$ cat src/rtl/regfile_pkg.sv
// Shared types and constants for the register-file write arbiter and scoreboard.
package regfile_pkg;

  localparam int NUM_REGS = 32;
  localparam int ADDR_W   = 5;
  localparam int DATA_W   = 32;

  localparam logic [ADDR_W-1:0] ZERO_REG = '0;

  typedef enum logic {
    LAST0 = 1'b0,
    LAST1 = 1'b1
  } grant_t;

  // 'reg' is a keyword, so the destination field is reg_idx.
  typedef struct packed {
    logic [ADDR_W-1:0] reg_idx;
    logic [DATA_W-1:0] data;
  } wr_req_t;

endpackage

$ cat src/rtl/regfile_write_arbiter_if.sv
// Bundle of request, reservation, hazard and register-file write signals around the arbiter.
interface regfile_write_arbiter_if;
  import regfile_pkg::*;

  logic              req0Valid;
  logic [ADDR_W-1:0] req0Reg;
  logic [DATA_W-1:0] req0Data;
  logic              req0Ready;

  logic              req1Valid;
  logic [ADDR_W-1:0] req1Reg;
  logic [DATA_W-1:0] req1Data;
  logic              req1Ready;

  logic              reserveValid;
  logic [ADDR_W-1:0] reserveReg;
  logic              flush;

  logic [ADDR_W-1:0] register1;
  logic [ADDR_W-1:0] register2;
  logic              hazard1;
  logic              hazard2;

  logic                regWrite;
  logic [ADDR_W-1:0]   writeRegister;
  logic [DATA_W-1:0]   writeData;
  logic [NUM_REGS-1:0] pending;

  modport master (
    output req0Valid, req0Reg, req0Data, req1Valid, req1Reg, req1Data,
           reserveValid, reserveReg, flush, register1, register2,
    input  req0Ready, req1Ready, hazard1, hazard2,
           regWrite, writeRegister, writeData, pending
  );

  modport slave (
    input  req0Valid, req0Reg, req0Data, req1Valid, req1Reg, req1Data,
           reserveValid, reserveReg, flush, register1, register2,
    output req0Ready, req1Ready, hazard1, hazard2,
           regWrite, writeRegister, writeData, pending
  );

endinterface

$ cat src/rtl/rr_arbiter2.sv
// Two-input round-robin arbiter; remembers the last requester that completed a transfer.
module rr_arbiter2
  import regfile_pkg::*;
(
  input  logic clock,
  input  logic resetN,
  input  logic valid0,
  input  logic valid1,
  input  logic xfer,
  output logic grant0,
  output logic grant1
);

  grant_t last_grant;
  grant_t last_grant_next;

  // NOTE: sequential state uses non-blocking assignments so every flop samples pre-edge values.
  always_ff @(posedge clock or negedge resetN) begin
    if (!resetN) last_grant <= LAST1;
    else         last_grant <= last_grant_next;
  end

  // NOTE: combinational blocks assign a default first so no path leaves a latch behind.
  always_comb begin
    last_grant_next = last_grant;
    if (xfer && grant0)      last_grant_next = LAST0;
    else if (xfer && grant1) last_grant_next = LAST1;
  end

  always_comb begin
    grant0 = valid0 && (!valid1 || (last_grant == LAST1));
    grant1 = valid1 && (!valid0 || (last_grant == LAST0));
  end

endmodule

$ cat src/rtl/regfile_write_arbiter.sv
// Round-robin write-port arbiter with registered write stage and RAW scoreboard for the register file.
module regfile_write_arbiter
  import regfile_pkg::*;
(
  input  logic                    clock,
  input  logic                    resetN,
  regfile_write_arbiter_if.slave  bus
);

  logic                grant0;
  logic                grant1;
  logic                transfer;
  wr_req_t             winner;

  logic                reg_write_q;
  logic [ADDR_W-1:0]   write_reg_q;
  logic [DATA_W-1:0]   write_data_q;
  logic [NUM_REGS-1:0] pending_q;
  logic [NUM_REGS-1:0] pending_next;

  rr_arbiter2 u_arb (
    .clock  (clock),
    .resetN (resetN),
    .valid0 (bus.req0Valid),
    .valid1 (bus.req1Valid),
    .xfer   (transfer),
    .grant0 (grant0),
    .grant1 (grant1)
  );

  assign bus.req0Ready = grant0;
  assign bus.req1Ready = grant1;
  assign transfer      = (bus.req0Valid && grant0) || (bus.req1Valid && grant1);

  always_comb begin
    winner = '{reg_idx: bus.req1Reg, data: bus.req1Data};
    if (grant0) winner = '{reg_idx: bus.req0Reg, data: bus.req0Data};
  end

  // Register 0 writes are accepted but never strobe the register file.
  always_ff @(posedge clock or negedge resetN) begin
    if (!resetN) begin
      reg_write_q  <= 1'b0;
      write_reg_q  <= '0;
      write_data_q <= '0;
    end else begin
      reg_write_q <= transfer && (winner.reg_idx != ZERO_REG);
      if (transfer) begin
        write_reg_q  <= winner.reg_idx;
        write_data_q <= winner.data;
      end
    end
  end

  // Order matters: flush, then retire, then reserve, so the newest producer wins.
  always_comb begin
    pending_next = pending_q;
    if (bus.flush) pending_next = '0;
    if (transfer) pending_next[winner.reg_idx] = 1'b0;
    if (bus.reserveValid && (bus.reserveReg != ZERO_REG))
      pending_next[bus.reserveReg] = 1'b1;
    pending_next[ZERO_REG] = 1'b0;
  end

  // NOTE: the scoreboard is a plain flop vector, not a RAM, so it can and does take the async reset.
  always_ff @(posedge clock or negedge resetN) begin
    if (!resetN) pending_q <= '0;
    else         pending_q <= pending_next;
  end

  always_comb begin
    bus.hazard1 = pending_q[bus.register1] ||
                  (reg_write_q && (write_reg_q == bus.register1) && (bus.register1 != ZERO_REG));
    bus.hazard2 = pending_q[bus.register2] ||
                  (reg_write_q && (write_reg_q == bus.register2) && (bus.register2 != ZERO_REG));
  end

  assign bus.regWrite      = reg_write_q;
  assign bus.writeRegister = write_reg_q;
  assign bus.writeData     = write_data_q;
  assign bus.pending       = pending_q;

endmodule

$ cat src/flat_wrapper.sv
// flat-port wrapper written by rule: the top's interface ports become plain ports
module regfile_write_arbiter_flat import regfile_pkg::*;
  (clock, resetN, bus_req0Valid, bus_req0Reg, bus_req0Data, bus_req1Valid, bus_req1Reg, bus_req1Data, bus_reserveValid, bus_reserveReg, bus_flush, bus_register1, bus_register2, bus_req0Ready, bus_req1Ready, bus_hazard1, bus_hazard2, bus_regWrite, bus_writeRegister, bus_writeData, bus_pending);
  regfile_write_arbiter_if bus_i ();
  input  logic clock;
  input  logic resetN;
  input wire logic [$bits(bus_i.req0Valid)-1:0] bus_req0Valid;
  input wire logic [$bits(bus_i.req0Reg)-1:0] bus_req0Reg;
  input wire logic [$bits(bus_i.req0Data)-1:0] bus_req0Data;
  input wire logic [$bits(bus_i.req1Valid)-1:0] bus_req1Valid;
  input wire logic [$bits(bus_i.req1Reg)-1:0] bus_req1Reg;
  input wire logic [$bits(bus_i.req1Data)-1:0] bus_req1Data;
  input wire logic [$bits(bus_i.reserveValid)-1:0] bus_reserveValid;
  input wire logic [$bits(bus_i.reserveReg)-1:0] bus_reserveReg;
  input wire logic [$bits(bus_i.flush)-1:0] bus_flush;
  input wire logic [$bits(bus_i.register1)-1:0] bus_register1;
  input wire logic [$bits(bus_i.register2)-1:0] bus_register2;
  output wire logic [$bits(bus_i.req0Ready)-1:0] bus_req0Ready;
  output wire logic [$bits(bus_i.req1Ready)-1:0] bus_req1Ready;
  output wire logic [$bits(bus_i.hazard1)-1:0] bus_hazard1;
  output wire logic [$bits(bus_i.hazard2)-1:0] bus_hazard2;
  output wire logic [$bits(bus_i.regWrite)-1:0] bus_regWrite;
  output wire logic [$bits(bus_i.writeRegister)-1:0] bus_writeRegister;
  output wire logic [$bits(bus_i.writeData)-1:0] bus_writeData;
  output wire logic [$bits(bus_i.pending)-1:0] bus_pending;
  assign bus_i.req0Valid = bus_req0Valid;
  assign bus_i.req0Reg = bus_req0Reg;
  assign bus_i.req0Data = bus_req0Data;
  assign bus_i.req1Valid = bus_req1Valid;
  assign bus_i.req1Reg = bus_req1Reg;
  assign bus_i.req1Data = bus_req1Data;
  assign bus_i.reserveValid = bus_reserveValid;
  assign bus_i.reserveReg = bus_reserveReg;
  assign bus_i.flush = bus_flush;
  assign bus_i.register1 = bus_register1;
  assign bus_i.register2 = bus_register2;
  assign bus_req0Ready = bus_i.req0Ready;
  assign bus_req1Ready = bus_i.req1Ready;
  assign bus_hazard1 = bus_i.hazard1;
  assign bus_hazard2 = bus_i.hazard2;
  assign bus_regWrite = bus_i.regWrite;
  assign bus_writeRegister = bus_i.writeRegister;
  assign bus_writeData = bus_i.writeData;
  assign bus_pending = bus_i.pending;
  regfile_write_arbiter u_core (.clock(clock), .resetN(resetN), .bus(bus_i));
endmodule
$ cat config.mk
export PLATFORM = ihp-sg13g2
export DESIGN_NAME = regfile_write_arbiter_flat
export DESIGN_NICKNAME = d
export VERILOG_FILES = /design/src/rtl/regfile_pkg.sv /design/src/rtl/regfile_write_arbiter_if.sv /design/src/rtl/rr_arbiter2.sv /design/src/rtl/regfile_write_arbiter.sv /design/src/flat_wrapper.sv
export SDC_FILE = /design/constraint.sdc
export NUM_CORES = 1
export LEC_CHECK = 0
export BUFFER_PORTS_ARGS = -buffer_cell sg13g2_buf_2
export CORE_AREA = 30 30 136 181
export DETAILED_ROUTE_END_ITERATION = 10
export DIE_AREA = 0 0 166 211
export GPL_ROUTABILITY_DRIVEN = 0
export PLACE_DENSITY = 0.84
export SETUP_SLACK_MARGIN = 0.05
export SKIP_LAST_GASP = 1
export SLEW_MARGIN = 5
export SYNTH_ARGS = -nofsm -noshare
export SYNTH_HDL_FRONTEND = slang
export SYNTH_HIERARCHICAL = 1
export SYNTH_SLANG_ARGS = --single-unit
$ cat constraint.sdc
create_clock -name clock -period 3.05 [get_ports clock]
set_input_delay 0.4575 -clock clock [delete_from_list [all_inputs] [get_ports clock]]
set_output_delay 0.4575 -clock clock [all_outputs]
set_load 0.02 [all_outputs]
$ cat ihp-sg13g2_excerpts/config.mk
# Some lines of ihp-sg13g2/config.mk
# The design's config.mk overrides what is set with ?=.
export DONT_USE_CELLS += \
sg13g2_lgcp_1 \
sg13g2_sighold \
sg13g2_slgcp_1 \
sg13g2_dfrbp_2
export CORE_MARGIN ?= 17.5
export PLACE_DENSITY ?= 0.65
export MIN_ROUTING_LAYER    ?= Metal2
export MAX_ROUTING_LAYER    ?= Metal5
$ cat ihp-sg13g2_excerpts/tech.lef
# Some lines of ihp-sg13g2/lef/sg13g2_tech.lef
LAYER Metal1
  TYPE ROUTING ;
  DIRECTION HORIZONTAL ;
  PITCH 0.42 ;
  WIDTH 0.16 ;
END Metal1
LAYER Metal2
  TYPE ROUTING ;
  DIRECTION VERTICAL ;
  PITCH 0.48 ;
  WIDTH 0.20 ;
END Metal2
LAYER Metal3
  TYPE ROUTING ;
  DIRECTION HORIZONTAL ;
  PITCH 0.42 ;
  WIDTH 0.20 ;
END Metal3
LAYER Metal4
  TYPE ROUTING ;
  DIRECTION VERTICAL ;
  PITCH 0.48 ;
  WIDTH 0.20 ;
END Metal4
LAYER Metal5
  TYPE ROUTING ;
  DIRECTION HORIZONTAL ;
  PITCH 0.42 ;
  WIDTH 0.20 ;
END Metal5
# Some lines of ihp-sg13g2/lef/sg13g2_stdcell.lef
SITE CoreSite
  CLASS CORE ;
  SIZE 0.48 BY 3.78 ;
END CoreSite
$ cat ihp-sg13g2_excerpts/setRC.tcl
# Some lines of ihp-sg13g2/setRC.tcl
# kohm/um and pF/um, for estimates until the routed wires are extracted.
set_layer_rc -layer Metal2 -resistance 2.53519E-03 -capacitance 1.69121E-04
set_layer_rc -layer Metal3 -resistance 1.54329E-03 -capacitance 1.82832E-04
set_layer_rc -layer Metal4 -resistance 6.31424E-04 -capacitance 1.66454E-04
set_layer_rc -layer Metal5 -resistance 6.84051E-04 -capacitance 8.57431E-05
set_wire_rc -signal -resistance 2.07259E-03 -capacitance 1.73072E-04
set_wire_rc -clock -resistance 2.48603E-03 -capacitance 1.44812E-04
$ cat ihp-sg13g2_excerpts/cells.lib
/* Excerpt of the cell library that the flow read, with its values unchanged. Cells: for some kinds
   of gate, the type with the most total area after synthesis of the first run. It also covers part
   of the worst setup path after layout of the first run. Delay tables are given for some arcs of
   that path, cut to the rows and columns near its slews and loads. Where several tables fit an
   arc's edges, the slowest sets its delay; tables that set no delay on this path are left out.
   Everything else is left out. */
/* ihp-sg13g2/lib/sg13g2_stdcell_typ_1p20V_25C.lib */
library (sg13g2_stdcell_typ_1p20V_25C) {
  delay_model : table_lookup;
  capacitive_load_unit (1,pf);
  leakage_power_unit : "1pW";
  time_unit : "1ns";
  voltage_unit : "1V";
  nom_temperature : 25;
  nom_voltage : 1.2;
  operating_conditions (sg13g2_stdcell_typ_1p20V_25C) {
    process : 1;
    temperature : 25;
    voltage : 1.2;
  }
  lu_table_template (TIMING_DELAY_7x7ds1) {
    variable_1 : input_net_transition;
    variable_2 : total_output_net_capacitance;
  }
  cell (sg13g2_a21oi_1) {
    area : 9.072;
    cell_leakage_power : 114.477;
    pin (Y) {
      direction : "output";
      function : "!((A1*A2)+B1)";
    }
    pin (A1) {
      direction : "input";
      capacitance : 0.00301392;
      rise_capacitance : 0.00298592;
      fall_capacitance : 0.00304192;
    }
    pin (A2) {
      direction : "input";
      capacitance : 0.00304949;
      rise_capacitance : 0.00309582;
      fall_capacitance : 0.00300316;
    }
    pin (B1) {
      direction : "input";
      capacitance : 0.00287829;
      rise_capacitance : 0.0029488;
      fall_capacitance : 0.00280779;
    }
  }
  cell (sg13g2_buf_2) {
    area : 9.072;
    pin (X) {
      direction : "output";
      function : "A";
      timing () {
        related_pin : "A";
        timing_sense : positive_unate;
        timing_type : combinational;
        cell_rise (TIMING_DELAY_7x7ds1) {
          index_1 ("0.0186, 0.0966");
          index_2 ("0.001, 0.0468");
          values ( \
            "0.0560683, 0.126202", \
            "0.0935084, 0.164723" \
          );
        }
      }
    }
    pin (A) {
      direction : "input";
      capacitance : 0.00261926;
      rise_capacitance : 0.002663;
      fall_capacitance : 0.00257552;
    }
  }
  cell (sg13g2_dfrbpq_1) {
    area : 48.9888;
    cell_leakage_power : 510.516;
    pin (Q) {
      direction : "output";
      function : "IQ";
    }
    pin (CLK) {
      direction : "input";
      capacitance : 0.00276968;
      rise_capacitance : 0.00296935;
      fall_capacitance : 0.00253673;
    }
    pin (D) {
      direction : "input";
      capacitance : 0.00141962;
      rise_capacitance : 0.00140953;
      fall_capacitance : 0.00142972;
    }
    pin (RESET_B) {
      direction : "input";
      capacitance : 0.00508666;
      rise_capacitance : 0.00509659;
      fall_capacitance : 0.00507838;
    }
    ff (IQ,IQN) {
      clear : "RESET_B'";
      clocked_on : "CLK";
      next_state : "D";
    }
  }
  cell (sg13g2_mux2_1) {
    area : 18.144;
    pin (X) {
      direction : "output";
      function : "(!S*A0)+(S*A1)";
      timing () {
        related_pin : "S";
        timing_sense : negative_unate;
        timing_type : combinational;
        when : "(A0 * !A1)";
        cell_fall (TIMING_DELAY_7x7ds1) {
          index_1 ("0.174, 0.3294, 0.6408");
          index_2 ("0.001, 0.0234");
          values ( \
            "0.193266, 0.259153", \
            "0.223782, 0.289763", \
            "0.268417, 0.334422" \
          );
        }
      }
    }
    pin (A0) {
      direction : "input";
      capacitance : 0.00278055;
      rise_capacitance : 0.00282301;
      fall_capacitance : 0.00273808;
    }
    pin (A1) {
      direction : "input";
      capacitance : 0.00288461;
      rise_capacitance : 0.0029269;
      fall_capacitance : 0.00284232;
    }
    pin (S) {
      direction : "input";
      capacitance : 0.00505031;
      rise_capacitance : 0.00509659;
      fall_capacitance : 0.00500403;
    }
  }
  cell (sg13g2_mux4_1) {
    area : 38.1024;
    cell_leakage_power : 464.975;
    pin (X) {
      direction : "output";
      function : "(A0*(!S0*!S1))+(A1*(S0*!S1))+(A2*(!S0*S1))+(A3*(S0*S1))";
    }
    pin (A0) {
      direction : "input";
      capacitance : 0.0027824;
      rise_capacitance : 0.00282588;
      fall_capacitance : 0.00273892;
    }
    pin (A1) {
      direction : "input";
      capacitance : 0.00275974;
      rise_capacitance : 0.00280055;
      fall_capacitance : 0.00271894;
    }
    pin (A2) {
      direction : "input";
      capacitance : 0.00278105;
      rise_capacitance : 0.0028228;
      fall_capacitance : 0.0027393;
    }
    pin (A3) {
      direction : "input";
      capacitance : 0.00284281;
      rise_capacitance : 0.00288339;
      fall_capacitance : 0.00280222;
    }
    pin (S0) {
      direction : "input";
      capacitance : 0.00824878;
      rise_capacitance : 0.00983066;
      fall_capacitance : 0.0066669;
    }
    pin (S1) {
      direction : "input";
      capacitance : 0.00501805;
      rise_capacitance : 0.0050733;
      fall_capacitance : 0.0049628;
    }
  }
  cell (sg13g2_nand2b_1) {
    area : 9.072;
    pin (Y) {
      direction : "output";
      function : "!(!A_N*B)";
      timing () {
        related_pin : "A_N";
        timing_sense : positive_unate;
        timing_type : combinational;
        cell_fall (TIMING_DELAY_7x7ds1) {
          index_1 ("0.0186, 0.0966");
          index_2 ("0.001, 0.0234, 0.039");
          values ( \
            "0.0626503, 0.158686, 0.222765", \
            "0.0948581, 0.191487, 0.25572" \
          );
        }
      }
    }
    pin (A_N) {
      direction : "input";
      capacitance : 0.00224218;
      rise_capacitance : 0.0022721;
      fall_capacitance : 0.00221226;
    }
    pin (B) {
      direction : "input";
      capacitance : 0.00302537;
      rise_capacitance : 0.00314371;
      fall_capacitance : 0.00290704;
    }
  }
  cell (sg13g2_nand4_1) {
    area : 10.8864;
    pin (Y) {
      direction : "output";
      function : "!(A*B*C*D)";
      timing () {
        related_pin : "D";
        timing_sense : negative_unate;
        timing_type : combinational;
        cell_fall (TIMING_DELAY_7x7ds1) {
          index_1 ("0.0186, 0.0966");
          index_2 ("0.001, 0.0234");
          values ( \
            "0.0829563, 0.26089", \
            "0.108794, 0.289985" \
          );
        }
      }
    }
    pin (A) {
      direction : "input";
      capacitance : 0.00287103;
      rise_capacitance : 0.00290247;
      fall_capacitance : 0.00283958;
    }
    pin (B) {
      direction : "input";
      capacitance : 0.00301034;
      rise_capacitance : 0.00310698;
      fall_capacitance : 0.00291369;
    }
    pin (C) {
      direction : "input";
      capacitance : 0.00302907;
      rise_capacitance : 0.00313842;
      fall_capacitance : 0.00291972;
    }
    pin (D) {
      direction : "input";
      capacitance : 0.00299934;
      rise_capacitance : 0.00312127;
      fall_capacitance : 0.00287742;
    }
  }
  cell (sg13g2_nor2b_1) {
    area : 9.072;
    cell_leakage_power : 130.258;
    pin (Y) {
      direction : "output";
      function : "!(A+!B_N)";
    }
    pin (A) {
      direction : "input";
      capacitance : 0.00292348;
      rise_capacitance : 0.00299738;
      fall_capacitance : 0.00284958;
    }
    pin (B_N) {
      direction : "input";
      capacitance : 0.00226593;
      rise_capacitance : 0.00229613;
      fall_capacitance : 0.00223574;
    }
  }
  cell (sg13g2_o21ai_1) {
    area : 9.072;
    cell_leakage_power : 126.64;
    pin (Y) {
      direction : "output";
      function : "!((A1+A2)*B1)";
    }
    pin (A1) {
      direction : "input";
      capacitance : 0.00337155;
      rise_capacitance : 0.00346418;
      fall_capacitance : 0.00327892;
    }
    pin (A2) {
      direction : "input";
      capacitance : 0.0033406;
      rise_capacitance : 0.00352754;
      fall_capacitance : 0.00315366;
    }
    pin (B1) {
      direction : "input";
      capacitance : 0.00320963;
      rise_capacitance : 0.00329962;
      fall_capacitance : 0.00311964;
    }
  }
}
[After elaboration in Yosys (flattened, before gate mapping)]
Cells that the tools add are included.
Storage, ports and cells
  flip-flop bits (word level): 70
  input port bits: 95
  output and inout port bits: 74
  word-level logic and storage cells: 57
Cells by class
  $lt $le $gt $ge: 6
  equality and inequality tests: 2
  mux-type cells: 14
  bitwise logic cells: 4
  reductions and logical operators: 26
Operators by type and width (number)
  32-bit 2-to-1 mux: 3
  37-bit 2-to-1 mux: 1
  32-bit bitwise AND: 1
  32-bit NOT: 1
  32-bit OR: 1
  5-bit by 6-bit less-than comparator with 1-bit output (second input constant): 4
  5-bit nonzero test: 4
  1-bit logical AND: 14
  1-bit binary-select mux with 5-bit select: 2
  1-bit demux with 5-bit select: 2
  5-bit == test: 2
  5-bit by 1-bit >= comparator with 1-bit output (second input constant): 2
  1-bit 2-to-1 mux: 6
  1-bit logical OR: 5
  1-bit zero test: 2
  2-bit nonzero test: 1
  1-bit NOT: 1

[Depth between registers and ports, before layout]
Gate-level depths: netlist of the first run.
  word-level depth: 13
  mapped depth: 9
  depth with buffers taken out: 7

[Hierarchy]
Netlist of the first run, hierarchy kept.
Modules (own cells, without submodules)
  regfile_write_arbiter: instances 1, cells an instance 464, area each 7431.6 µm²
  rr_arbiter2: instances 1, cells an instance 8, area each 108.9 µm²

[Least setup slack after synthesis of the first run]
No wires, ideal clock.
  kind: input-to-output
  from: in bus_register1[0]
  to: out bus_hazard1
  data arrival time: 1.259 ns
  data required time: 2.592 ns
  slack: 1.334 ns
  stages: 6
  buffers on the path: 1
  cells stage by stage: buf_2 mux4_1 nor2b_1 o21ai_1 nand3b_1 nand4_1
On the way
  longest elaborated chain between the ends: 4
Ends and longest elaborated chain
  from (decl): RTL line flat_wrapper.sv:16  | input wire logic [$bits(bus_i.register1)-1:0] bus_register1;
  branches (longest 3 deep; another with 1-bit binary-select mux with 5-bit select)
  1-bit logical OR (*): RTL line regfile_write_arbiter.sv:72  | bus.hazard1 = pending_q[bus.register1] ||
  to (decl): RTL line flat_wrapper.sv:20  | output wire logic [$bits(bus_i.hazard1)-1:0] bus_hazard1;
Every way passes the cells marked *. The select of a mux whose other input is x is not followed.

[Final worst setup path of the first run]
  from: in bus_register1[2]
  to: out bus_hazard1
Same word-level chain as after synthesis.

[Cells and area after synthesis of the first run, for the excerpt's cell types]
Cells by type
  dfrbpq_1: number 70, total area 3429.2 µm²
  o21ai_1: number 101, total area 916.3 µm²
  nor2b_1: number 72, total area 653.2 µm²
  mux4_1: number 10, total area 381.0 µm²
  a21oi_1: number 37, total area 335.7 µm²
  mux2_1: number 18, total area 326.6 µm²
  buf_2: number 15, total area 136.1 µm²
  nand2b_1: number 9, total area 81.6 µm²
  nand4_1: number 6, total area 65.3 µm²
  types not in the excerpt (21): number 134, total area 1215.5 µm²
  total: number 472, total area 7540.5 µm²

[Slew, load and delay along the final worst setup path of the first run]
Extracted parasitics: loads include the wires, and delays are computed at the effective capacitance, not at the whole load.
Launch
  kind: input-to-output
  arrival at the input port: 0.4575 ns
Arc by arc
  buf_2: pins A->X, edge in and out rise->rise, input wire delay 0.0001 ns, input slew 0.0001 ns, fanout 6, load 0.0330 pF, cell delay 0.0958 ns
  buf_1: pins A->X, edge in and out rise->rise, input wire delay 0.0004 ns, input slew 0.0759 ns, fanout 8, load 0.0456 pF, cell delay 0.2013 ns
  mux2_1: pins S->X, edge in and out rise->fall, input wire delay 0.0008 ns, input slew 0.1906 ns, fanout 1, load 0.0048 pF, cell delay 0.2077 ns
  mux4_1: pins A0->X, edge in and out fall->fall, input wire delay 0.0000 ns, input slew 0.0402 ns, fanout 1, load 0.0034 pF, cell delay 0.1774 ns
  nand2b_1: pins A_N->Y, edge in and out fall->fall, input wire delay 0.0000 ns, input slew 0.0436 ns, fanout 1, load 0.0043 pF, cell delay 0.0872 ns
  nand3b_1: pins C->Y, edge in and out fall->rise, input wire delay 0.0000 ns, input slew 0.0434 ns, fanout 1, load 0.0064 pF, cell delay 0.0577 ns
  nand4_1: pins D->Y, edge in and out rise->fall, input wire delay 0.0001 ns, input slew 0.0498 ns, fanout 1, load 0.0072 pF, cell delay 0.1431 ns
  buf_2: pins A->X, edge in and out fall->fall, input wire delay 0.0001 ns, input slew 0.1164 ns, fanout 1, load 0.0252 pF, cell delay 0.1366 ns
End of the path
  data arrival time: 1.5663 ns
  data required time: 2.5925 ns
  slack: 1.0262 ns

==> results_dict.tcl, run 1 <==
set metrics [dict create \
    status "finished with violations" \
    violations "max-fanout violations" \
    r2r_start "u_core/u_arb/last_grant" \
    seq_area_mm2 0.003429 \
    antennaDiodeCount 0 \
    grt_usage_pct 8.273 \
    holdCritPathClass "register to register" \
    synth_seq_cells 70 \
    clock-root-buffer "buf_8" \
    dr_total_vias 4274 \
    die_w_um 166 \
    clk_latency_ns 0.29 \
    synth_top_flop_cell "dfrbpq_1" \
    fin_skew_ns 0.004464 \
    fill_cells 769 \
    h-tree-depth 4 \
    area_delta_synth_final_pct 30.08 \
    r2r-end "u_core/bus.writeData[2]" \
    rsz0062_at_grt "false" \
    dieArea_mm2 0.03503 \
    ir_drop_mv 3.598 \
    grt_pass1_wl_mm 31.76 \
    tns_ns 0 \
    holdBufCountCts 0 \
    min_period_ns 2.024 \
    clockBufferDepth 2 \
    drc_errors 0 \
    hold_viol 0 \
    critPathCapture "bus_hazard1" \
    placed_cells 645 \
    reg2reg_depth 9 \
    hpwl_mm 18.09 \
    cellPowerDensity_mw_per_mm2 344.0 \
    synthTopCellsByArea "dfrbpq_1 (45%), o21ai_1 (12%), nor2b_1 (8.7%)" \
    required_ns 2.59 \
    drt-initial-drc-count 358 \
    multi_input_area_mm2 0.003685 \
    start_kind "primary input" \
    clk_pin_slew_ns 0.03 \
    synthTopCellsByCount "o21ai_1 (101), nor2b_1 (72), dfrbpq_1 (70), nand2_1 (41), a21oi_1 (37)" \
    cts_resized 0 \
    clock-sinks 70 \
    synthMostInstantiatedCell "o21ai_1" \
    r2r_slack_ns 1.43 \
    synth_top_area_share_pct 45.48 \
    netlist_area_mm2 0.007541 \
    syn-num-nets 567 \
    wirelength_mm 21.80 \
    drt_first_pass_iters 4 \
    setup_viol 0 \
    synth-seq-area-share_pct 45.48 \
    path_class "primary input to primary output" \
    synth_warnings 5 \
    syn-mean-instance-area_um2 15.98 \
    critPathArrivalTime_ns 1.57 \
    fanout_violations 1 \
    num-nets-final 759 \
    slew_headroom_pct 86.86 \
    total_power_w 0.003375 \
    wire_per_inst_um 32.44 \
    grt_pass1_vias 4155 \
    cts_tree "done" \
    num_rows 39 \
    critPathMaxFanout 8 \
    gr-total-overflow 0 \
    core_area_mm2 0.01557 \
    dieHeight_um 211 \
    worst_pin_slew_ns 0.3294 \
    synthCells 472 \
    post-cts-setup-buffer-count 0 \
    p_leak_nw 437.0 \
    tap_cells 0 \
    vias_per_cell 6.360 \
    grt_max_degree 17 \
    ant_nets 0 \
    critPathCaptureType "primary output" \
    initial_core_util_pct 48.44 \
    crit_path_start "bus_register1[2]" \
    antenna_found_initial 0 \
    max_freq_mhz 494.1 \
    final_max_slew_viol_count 0 \
    yosys.area.top_type "dfrbpq_1" \
    drive_above_1_share_pct 27.83 \
    ios 169 \
    synth.distinct_cells 30 \
    whs_ns 0.2790 \
    io_buffers 167 \
    final_cells 672 \
    period_share_pct 66.35 \
    maxCapViolCount 0 \
    numCtsBuffers 17 \
]
==> worst min path at each step <==
| stage | from | slack [ns] | end | cells after the start |
|---|---|---|---|---|
| CTS | u_core/bus.writeData[26] | 0.28 | u_core/bus.writeData[26] | 2 |
| global placement | u_core/bus.writeData[8] | 0.27 | u_core/bus.writeData[8] | 2 |
| detailed placement | u_core/bus.writeData[26] | 0.27 | u_core/bus.writeData[26] | 2 |
| floorplan | u_core/u_arb/last_grant | 0.28 | u_core/u_arb/last_grant | 2 |
| finish | u_core/bus.writeData[29] | 0.28 | u_core/bus.writeData[29] | 2 |
| global route | u_core/bus.writeData[16] | 0.30 | u_core/bus.writeData[16] | 2 |
==> routing by layer <==
layer / vias to the layer above / track usage (%) / wire length (µm)
Metal1: 2099 / - / -
Metal2: 1986 / 21.03 / 11050
Metal3: 189 / 12.87 / 9695
Metal4: 0 / 0.1524 / 1056
Metal5: - / 0 / 0
==> flip-flops by register name (all words and copies together), names as in the netlist <==
| register | flops |
|---|---|
| u_core/u_arb/last_grant | 1 |
| u_core/bus.writeData | 32 |
| u_core/bus.pending | 31 |
| u_core/bus.writeRegister | 5 |
| u_core/bus.regWrite | 1 |
==> worst max-delay path, cell delays in order <==
cell and delay, ns:
buf_2 0.10, buf_1 0.20, mux2_1 0.21, mux4_1 0.18
nand2b_1 0.09, nand3b_1 0.06, nand4_1 0.14, buf_2 0.14
==> cell families after synthesis <==
kind of cell / Yosys count / share of synthesized area (%)
AOI/OAI and AO/OA: 148 / 18.21
DFF: 70 / 45.48
muxes: 28 / 9.384
buffers and inverters: 47 / 5.558
other: 1 / 0.09625
xor gates and xnor gates: 8 / 1.540
and+or+nand+nor: 170 / 19.73
==> power breakdown <==
group	switching, W	total [W]	internal [W]
logic	0.000408	0.000686	0.000278
clock network	0.000317	0.00111	0.000793
registers	0.0000857	0.00158	0.00149
total	0.000811	0.00337	0.00256
==> cell usage in the layout (no fill, tap or decap) <==
cell type    n
xor2_1       6
a21o_1       3
buf_16      16
nand2_2      1
mux2_1      18
buf_8        1
nor4_1       3
nand2b_1     9
dfrbpq_1    70
nand2_1     41
nor2b_2      1
buf_1       44
nand4_1      6
nor2b_1     72
o21ai_1    101
nor3_1       9
nand3b_1     3
nor2_1       8
a221oi_1     2
tielo        1
nor2_2       1
or2_1        5
inv_1       19
mux4_1      10
nand3_1      8
a22oi_1      5
and2_1       3
buf_2      167
a21oi_1     37
xnor2_1      2
==> per-stage QoR <==
stage	util (%)	worst slack, ns	instance area (µm²)
floorplan	-	1.334	7541
finish	63.01	1.026	9809
detailed placement	57.84	1.041	9005
global route	63.01	0.9790	9809
global placement	57.84	1.092	9005
CTS	63.01	1.035	9809
==> final cells by class <==
type	count	area share, %
Clock buffer	17	7.640
Clock inverter	10	0.5549
Inverter	9	0.4994
Multi-Input combinational cell	354	37.57
Sequential cell	70	34.96
Tie cell	1	0.07399
Timing Repair Buffer	211	18.70
Note: power is estimated with default switching activity, not from simulation.
==> run 2, diff against run 1 <==
Clock period 3.05 ns to 2 ns, I/O delays scaled along.
==> results_dict.tcl, run 2 (synthesis gave the netlist of run 1 again) <==
set metrics [dict create \
    status "finished with violations" \
    violations "max-fanout violations" \
    holdBufCountCts 0 \
    ant_nets 0 \
    post-cts-setup-buffer-count 0 \
    setup_viol 0 \
    p_leak_nw 435.7 \
    cp_common_cell "buf_2" \
    r2r_slack_ns 0.47 \
    antennaDiodeCount 0 \
    fanout_violations 1 \
    placed_cell_area_mm2 0.009021 \
    drt-initial-drc-count 256 \
    grt.busiest_layer "Metal2" \
    drt_first_pass_iters 5 \
    dieHeight_um 211 \
    fin_ws_ns 0.3831 \
    dieArea_mm2 0.03503 \
    fin_skew_ns 0.004473 \
    post-place-ws_ns 0.3659 \
    io_buffers 167 \
    r2r_start "u_core/u_arb/last_grant" \
    critPathArrivalTime_ns 1.32 \
    critPathCapture "bus_hazard2" \
    start_kind "primary input" \
    wire_per_inst_um 32.41 \
    initial_core_util_pct 48.44 \
    num_rows 39 \
    critPathMaxFanout 8 \
    dr_total_vias 4327 \
    h-tree-depth 4 \
    grt_usage_pct 8.165 \
    clock-sinks 70 \
    cts_tree "done" \
    clock-root-buffer "buf_8" \
    max_freq_mhz 618.5 \
    min_period_ns 1.617 \
    hpwl_mm 18.16 \
    tns_ns 0 \
    ios 169 \
    critPathCaptureType "primary output" \
    grt_pass1_wl_mm 31.59 \
    hold_viol 0 \
    num-nets-final 761 \
    rsz0062_at_grt "false" \
    clk_latency_ns 0.29 \
    path_class "primary input to primary output" \
    grt_pass1_vias 4167 \
    area_delta_synth_final_pct 30.29 \
    critPathMaxStageDelay_ns 0.23 \
    total_power_w 0.005139 \
    die_w_um 166 \
    antenna_found_initial 0 \
    slew_headroom_pct 87.68 \
    r2r-end "u_core/bus.pending[13]" \
    core_area_mm2 0.01557 \
    crit_path_start "bus_register2[2]" \
    metal3_usage_pct 12.52 \
    required_ns 1.70 \
    layout_common_cells "buf_2 (168), o21ai_1 (101), nor2b_1 (72)" \
    tap_cells 0 \
    grt_max_degree 17 \
    period_share_pct 80.84 \
    worst_pin_slew_ns 0.3088 \
    cts_resized 0 \
    slowest_stage "buf_1" \
    reg2reg_depth 7 \
    cellPowerDensity_mw_per_mm2 523.0 \
    clk_pin_slew_ns 0.03 \
    wirelength_mm 21.84 \
    final_common_cell "buf_2" \
    largest_reg_flops 32 \
    metal4_usage_pct 0.1143 \
    holdCritPathClass "primary input to register" \
    worstPathCellList "buf_2 > buf_1 > mux4_1 > nor2_1 > nor3_1 > o21ai_1 > nand4_1 > buf_2" \
    clockBufferDepth 2 \
    numCtsBuffers 17 \
    vias_per_cell 6.420 \
    final_max_slew_viol_count 0 \
    gr-total-overflow 0 \
    drc_errors 0 \
    maxCapViolCount 0 \
    ir_drop_mv 5.372 \
    drive_above_1_share_pct 27.89 \
    use_metal2_pct 21.03 \
    postLayoutCellArea_mm2 0.009825 \
]
## run 2: changes by cell type in the layout (fill, tap and decap cells not counted)
cell and change:
buf_1 +1, buf_2 +1
## run 2: worst min path at each step
stage / startpoint / end / slack [ns] / cells after the start
after floorplan: u_core/u_arb/last_grant / u_core/u_arb/last_grant / 0.28 / 2
after global placement: u_core/bus.writeData[19] / u_core/bus.writeData[19] / 0.27 / 2
after detailed placement: u_core/bus.writeData[29] / u_core/bus.writeData[29] / 0.27 / 2
after CTS: bus_req0Data[30] / u_core/bus.writeData[30] / 0.21 / 3
after global routing: bus_req0Valid / u_core/u_arb/last_grant / 0.20 / 3
final: bus_req0Data[28] / u_core/bus.writeData[28] / 0.23 / 3
## run 2: routing by layer
layer / wire (µm) / vias to the layer above
Metal5: 40 / -
Metal4: 1137 / 8
Metal3: 9695 / 213
Metal2: 10970 / 2003
Metal1: - / 2103
## run 2: final cells by class
| type | count | area (µm²) |
|---|---|---|
| repair buffers | 213 | 1851 |
| tie cells | 1 | 7.258 |
| fillers | 789 | 5743 |
| clock buffers | 17 | 749.3 |
| multi-input cells | 354 | 3685 |
| clock inverters | 10 | 54.43 |
| flip-flops and latches | 70 | 3429 |
| inverters | 9 | 48.99 |
## run 2: critical path: cells and delay by family
family	cells	cell delay, ns
AOI/OAI and AO/OA	1	0.12
buffers and inverters	3	0.45
muxes	1	0.19
and+or+nand+nor	3	0.27
## run 2: report_power, final
part	switching, W	internal (W)	total, W
logic	0.000619	0.000426	0.00104
registers	0.000130	0.00227	0.00240
clock network	0.000480	0.00121	0.00169
## run 2: per-stage QoR
stage	utilization (%)	cells	hold WS [ns]
6_report	63.11	674	0.2301
5_1_grt	63.11	674	0.2031
4_1_cts	63.11	674	0.2115
3_5_place_dp	57.95	647	0.2749
3_3_place_gp	57.95	647	0.2702
2_1_floorplan	-	472	0.2802
==> run 3, diff against run 2 <==
Settings changed: ABC_AREA from default to 1, CORE_AREA 30 30 136 181 to 30 30 138 183, DIE_AREA 0 0 166 211 to 0 0 168 213, PLACE_DENSITY 0.84 to 0.83.
Clock period 2 ns to 1.54 ns, I/O delays scaled along.
==> results_dict.tcl, run 3 <==
set metrics [dict create \
    min_period_ns 1.412 \
    grt_usage_pct 8.353 \
    synthCells 587 \
    grt_pass1_wl_mm 32.92 \
    synthTopCellsByArea "dfrbpq_1 (44%), o21ai_1 (9.6%), nand2_1 (9.1%)" \
    max_freq_mhz 708.5 \
    r2r_start "u_core/u_arb/last_grant" \
    grt_max_degree 17 \
    synth_top_flop_cell "dfrbpq_1" \
    clk_latency_ns 0.29 \
    synth_seq_cells 70 \
    drive_above_1_share_pct 27.23 \
    fin_skew_ns 0.004032 \
    synthMostInstantiatedCell "nand2_1" \
    fin_util_pct 63.13 \
    critPathArrivalTime_ns 1.57 \
    h-tree-depth 4 \
    critPathCaptureType "register" \
    hold_viol 0 \
    clock-root-buffer "buf_8" \
    vias_per_cell 6.094 \
    final_common_cell "buf_2" \
    whs_ns 0.1349 \
    netlist_area_mm2 0.007755 \
    p_leak_nw 444.4 \
    placed_cells 776 \
    dieHeight_um 213 \
    yosys.area.top_type "dfrbpq_1" \
    critPathMaxStageDelay_ns 0.22 \
    holdCritPathClass "primary input to register" \
    ios 169 \
    drc_errors 0 \
    reg2reg_depth 10 \
    hpwl_mm 19.07 \
    tap_cells 0 \
    io_buffers 167 \
    dr_total_vias 4924 \
    path_class "register to register" \
    synthTopCellsByCount "nand2_1 (97), o21ai_1 (82), nand3_1 (71), dfrbpq_1 (70), nor2_1 (60)" \
    syn-mean-instance-area_um2 13.21 \
    synth_top_area_share_pct 44.22 \
    fanout_violations 1 \
    num_rows 40 \
    cts_tree "done" \
    total_power_w 0.006659 \
    area_delta_synth_final_pct 32.33 \
    die_w_um 168 \
    antenna_found_initial 0 \
    rsz0062_at_grt "false" \
    syn-num-nets 682 \
    critPathCapture "u_core/bus.pending[9]" \
    final_max_slew_viol_count 0 \
    dieArea_mm2 0.03578 \
    slew_headroom_pct 87.65 \
    synth.distinct_cells 24 \
    synth-seq-area-share_pct 44.22 \
    ant_nets 0 \
    antennaDiodeCount 0 \
    r2r-end "u_core/bus.pending[9]" \
    required_ns 1.70 \
    wire_per_inst_um 27.99 \
    core_area_mm2 0.01626 \
    clk_pin_slew_ns 0.03 \
    wirelength_mm 22.62 \
    initial_core_util_pct 47.70 \
    synth_warnings 5 \
    worstPathCellList "a21oi_2 > buf_2 > nor2_1 > nand2b_1 > inv_1 > nand2_1 > nor2_1 > nand2_1 > nand3_1 > o21ai_1" \
    numCtsBuffers 17 \
    worst_pin_slew_ns 0.3097 \
    layout_common_cells "buf_2 (171), nand2_1 (95), o21ai_1 (82)" \
    tns_ns 0 \
    slowest_stage "dfrbpq_1" \
    drt-initial-drc-count 423 \
    critPathMaxFanout 8 \
    crit_path_start "u_core/u_arb/last_grant" \
    ir_drop_mv 33.63 \
    maxCapViolCount 0 \
    final_cells 808 \
    cellPowerDensity_mw_per_mm2 648.8 \
    grt_pass1_vias 4611 \
    period_share_pct 91.66 \
    clock-sinks 70 \
    num-nets-final 895 \
    violations "max-fanout violations" \
    start_kind "register" \
    drt_first_pass_iters 5 \
    largest_reg_flops 32 \
    fill_cells 855 \
    status "finished with violations" \
    gr-total-overflow 0 \
    clockBufferDepth 2 \
    r2r_slack_ns 0.13 \
    setup_viol 0 \
]
-- run 3: worst min-delay path by stage --
stage	start	endpoint	slack (ns)	cells after the start
4_1_cts	bus_req0Valid	u_core/u_arb/last_grant	0.12	3
6_report	bus_req0Valid	u_core/u_arb/last_grant	0.13	3
2_1_floorplan	u_core/u_arb/last_grant	u_core/u_arb/last_grant	0.31	2
3_3_place_gp	u_core/bus.writeData[3]	u_core/bus.writeData[3]	0.29	2
5_1_grt	bus_req0Valid	u_core/u_arb/last_grant	0.12	3
3_5_place_dp	u_core/bus.writeData[31]	u_core/bus.writeData[31]	0.30	2
-- run 3: layer usage --
| layer | track usage, % | wire, µm | up-vias |
|---|---|---|---|
| Metal1 | - | - | 2419 |
| Metal2 | 22.04 | 11200 | 2197 |
| Metal5 | 0 | 18 | - |
| Metal4 | 0.5027 | 1940 | 8 |
| Metal3 | 12.09 | 9459 | 300 |
-- run 3: layout make-up --
| class | count | area (µm²) | area share [%] |
|---|---|---|---|
| clock buffer | 17 | 749.3 | 7.302 |
| clock inverter | 10 | 54.43 | 0.5304 |
| inverter | 45 | 254.0 | 2.475 |
| multi-input combinational | 440 | 3792 | 36.95 |
| sequential | 70 | 3447 | 33.59 |
| tie | 1 | 7.258 | 0.07072 |
| timing repair buffer | 225 | 1958 | 19.08 |
-- run 3: per-stage QoR --
stage	instance area [µm²]	worst slack (ns)
after floorplan	7755	0.1904
after CTS	10170	0.06350
after global placement	9368	0.02625
final	10260	0.1285
after detailed placement	9368	-0.06351
after global routing	10260	0.03068
-- run 3: worst max-delay path: cells and delay by family, from the launching register on --
family / cells / cell delay, ns
compound gates: 2 / 0.19
flops: 1 / 0.22
buf+inv: 2 / 0.24
simple gates: 6 / 0.62
-- run 3: kinds of logic (layout without fill, tap and decap cells) --
kind of cell / count (synthesis) / in the layout / share of synthesized area, %
xor gates and xnor gates: 2 / 2 / 0.3744
AOI/OAI and AO/OA: 135 / 135 / 15.91
buffers and inverters: 76 / 297 / 7.183
and+or+nand+nor: 303 / 303 / 32.22
other: 1 / 1 / 0.09359
DFF: 70 / 70 / 44.22
-- run 3: report_power, final --
group          internal (W)  total (W)  switching, W
clock               0.00157    0.00219      0.000618
combinational      0.000524    0.00139      0.000871
sequential          0.00291    0.00307      0.000160
-- run 3: repair_timing --
action / CTS / global route
gates cloned: 0 / 0
endpoints found under the setup margin: 5 / 24
hold buffers: 0 / 0
setup buffers: 0 / 5
gates resized for setup: 1 / 18
pin swaps: 0 / 2
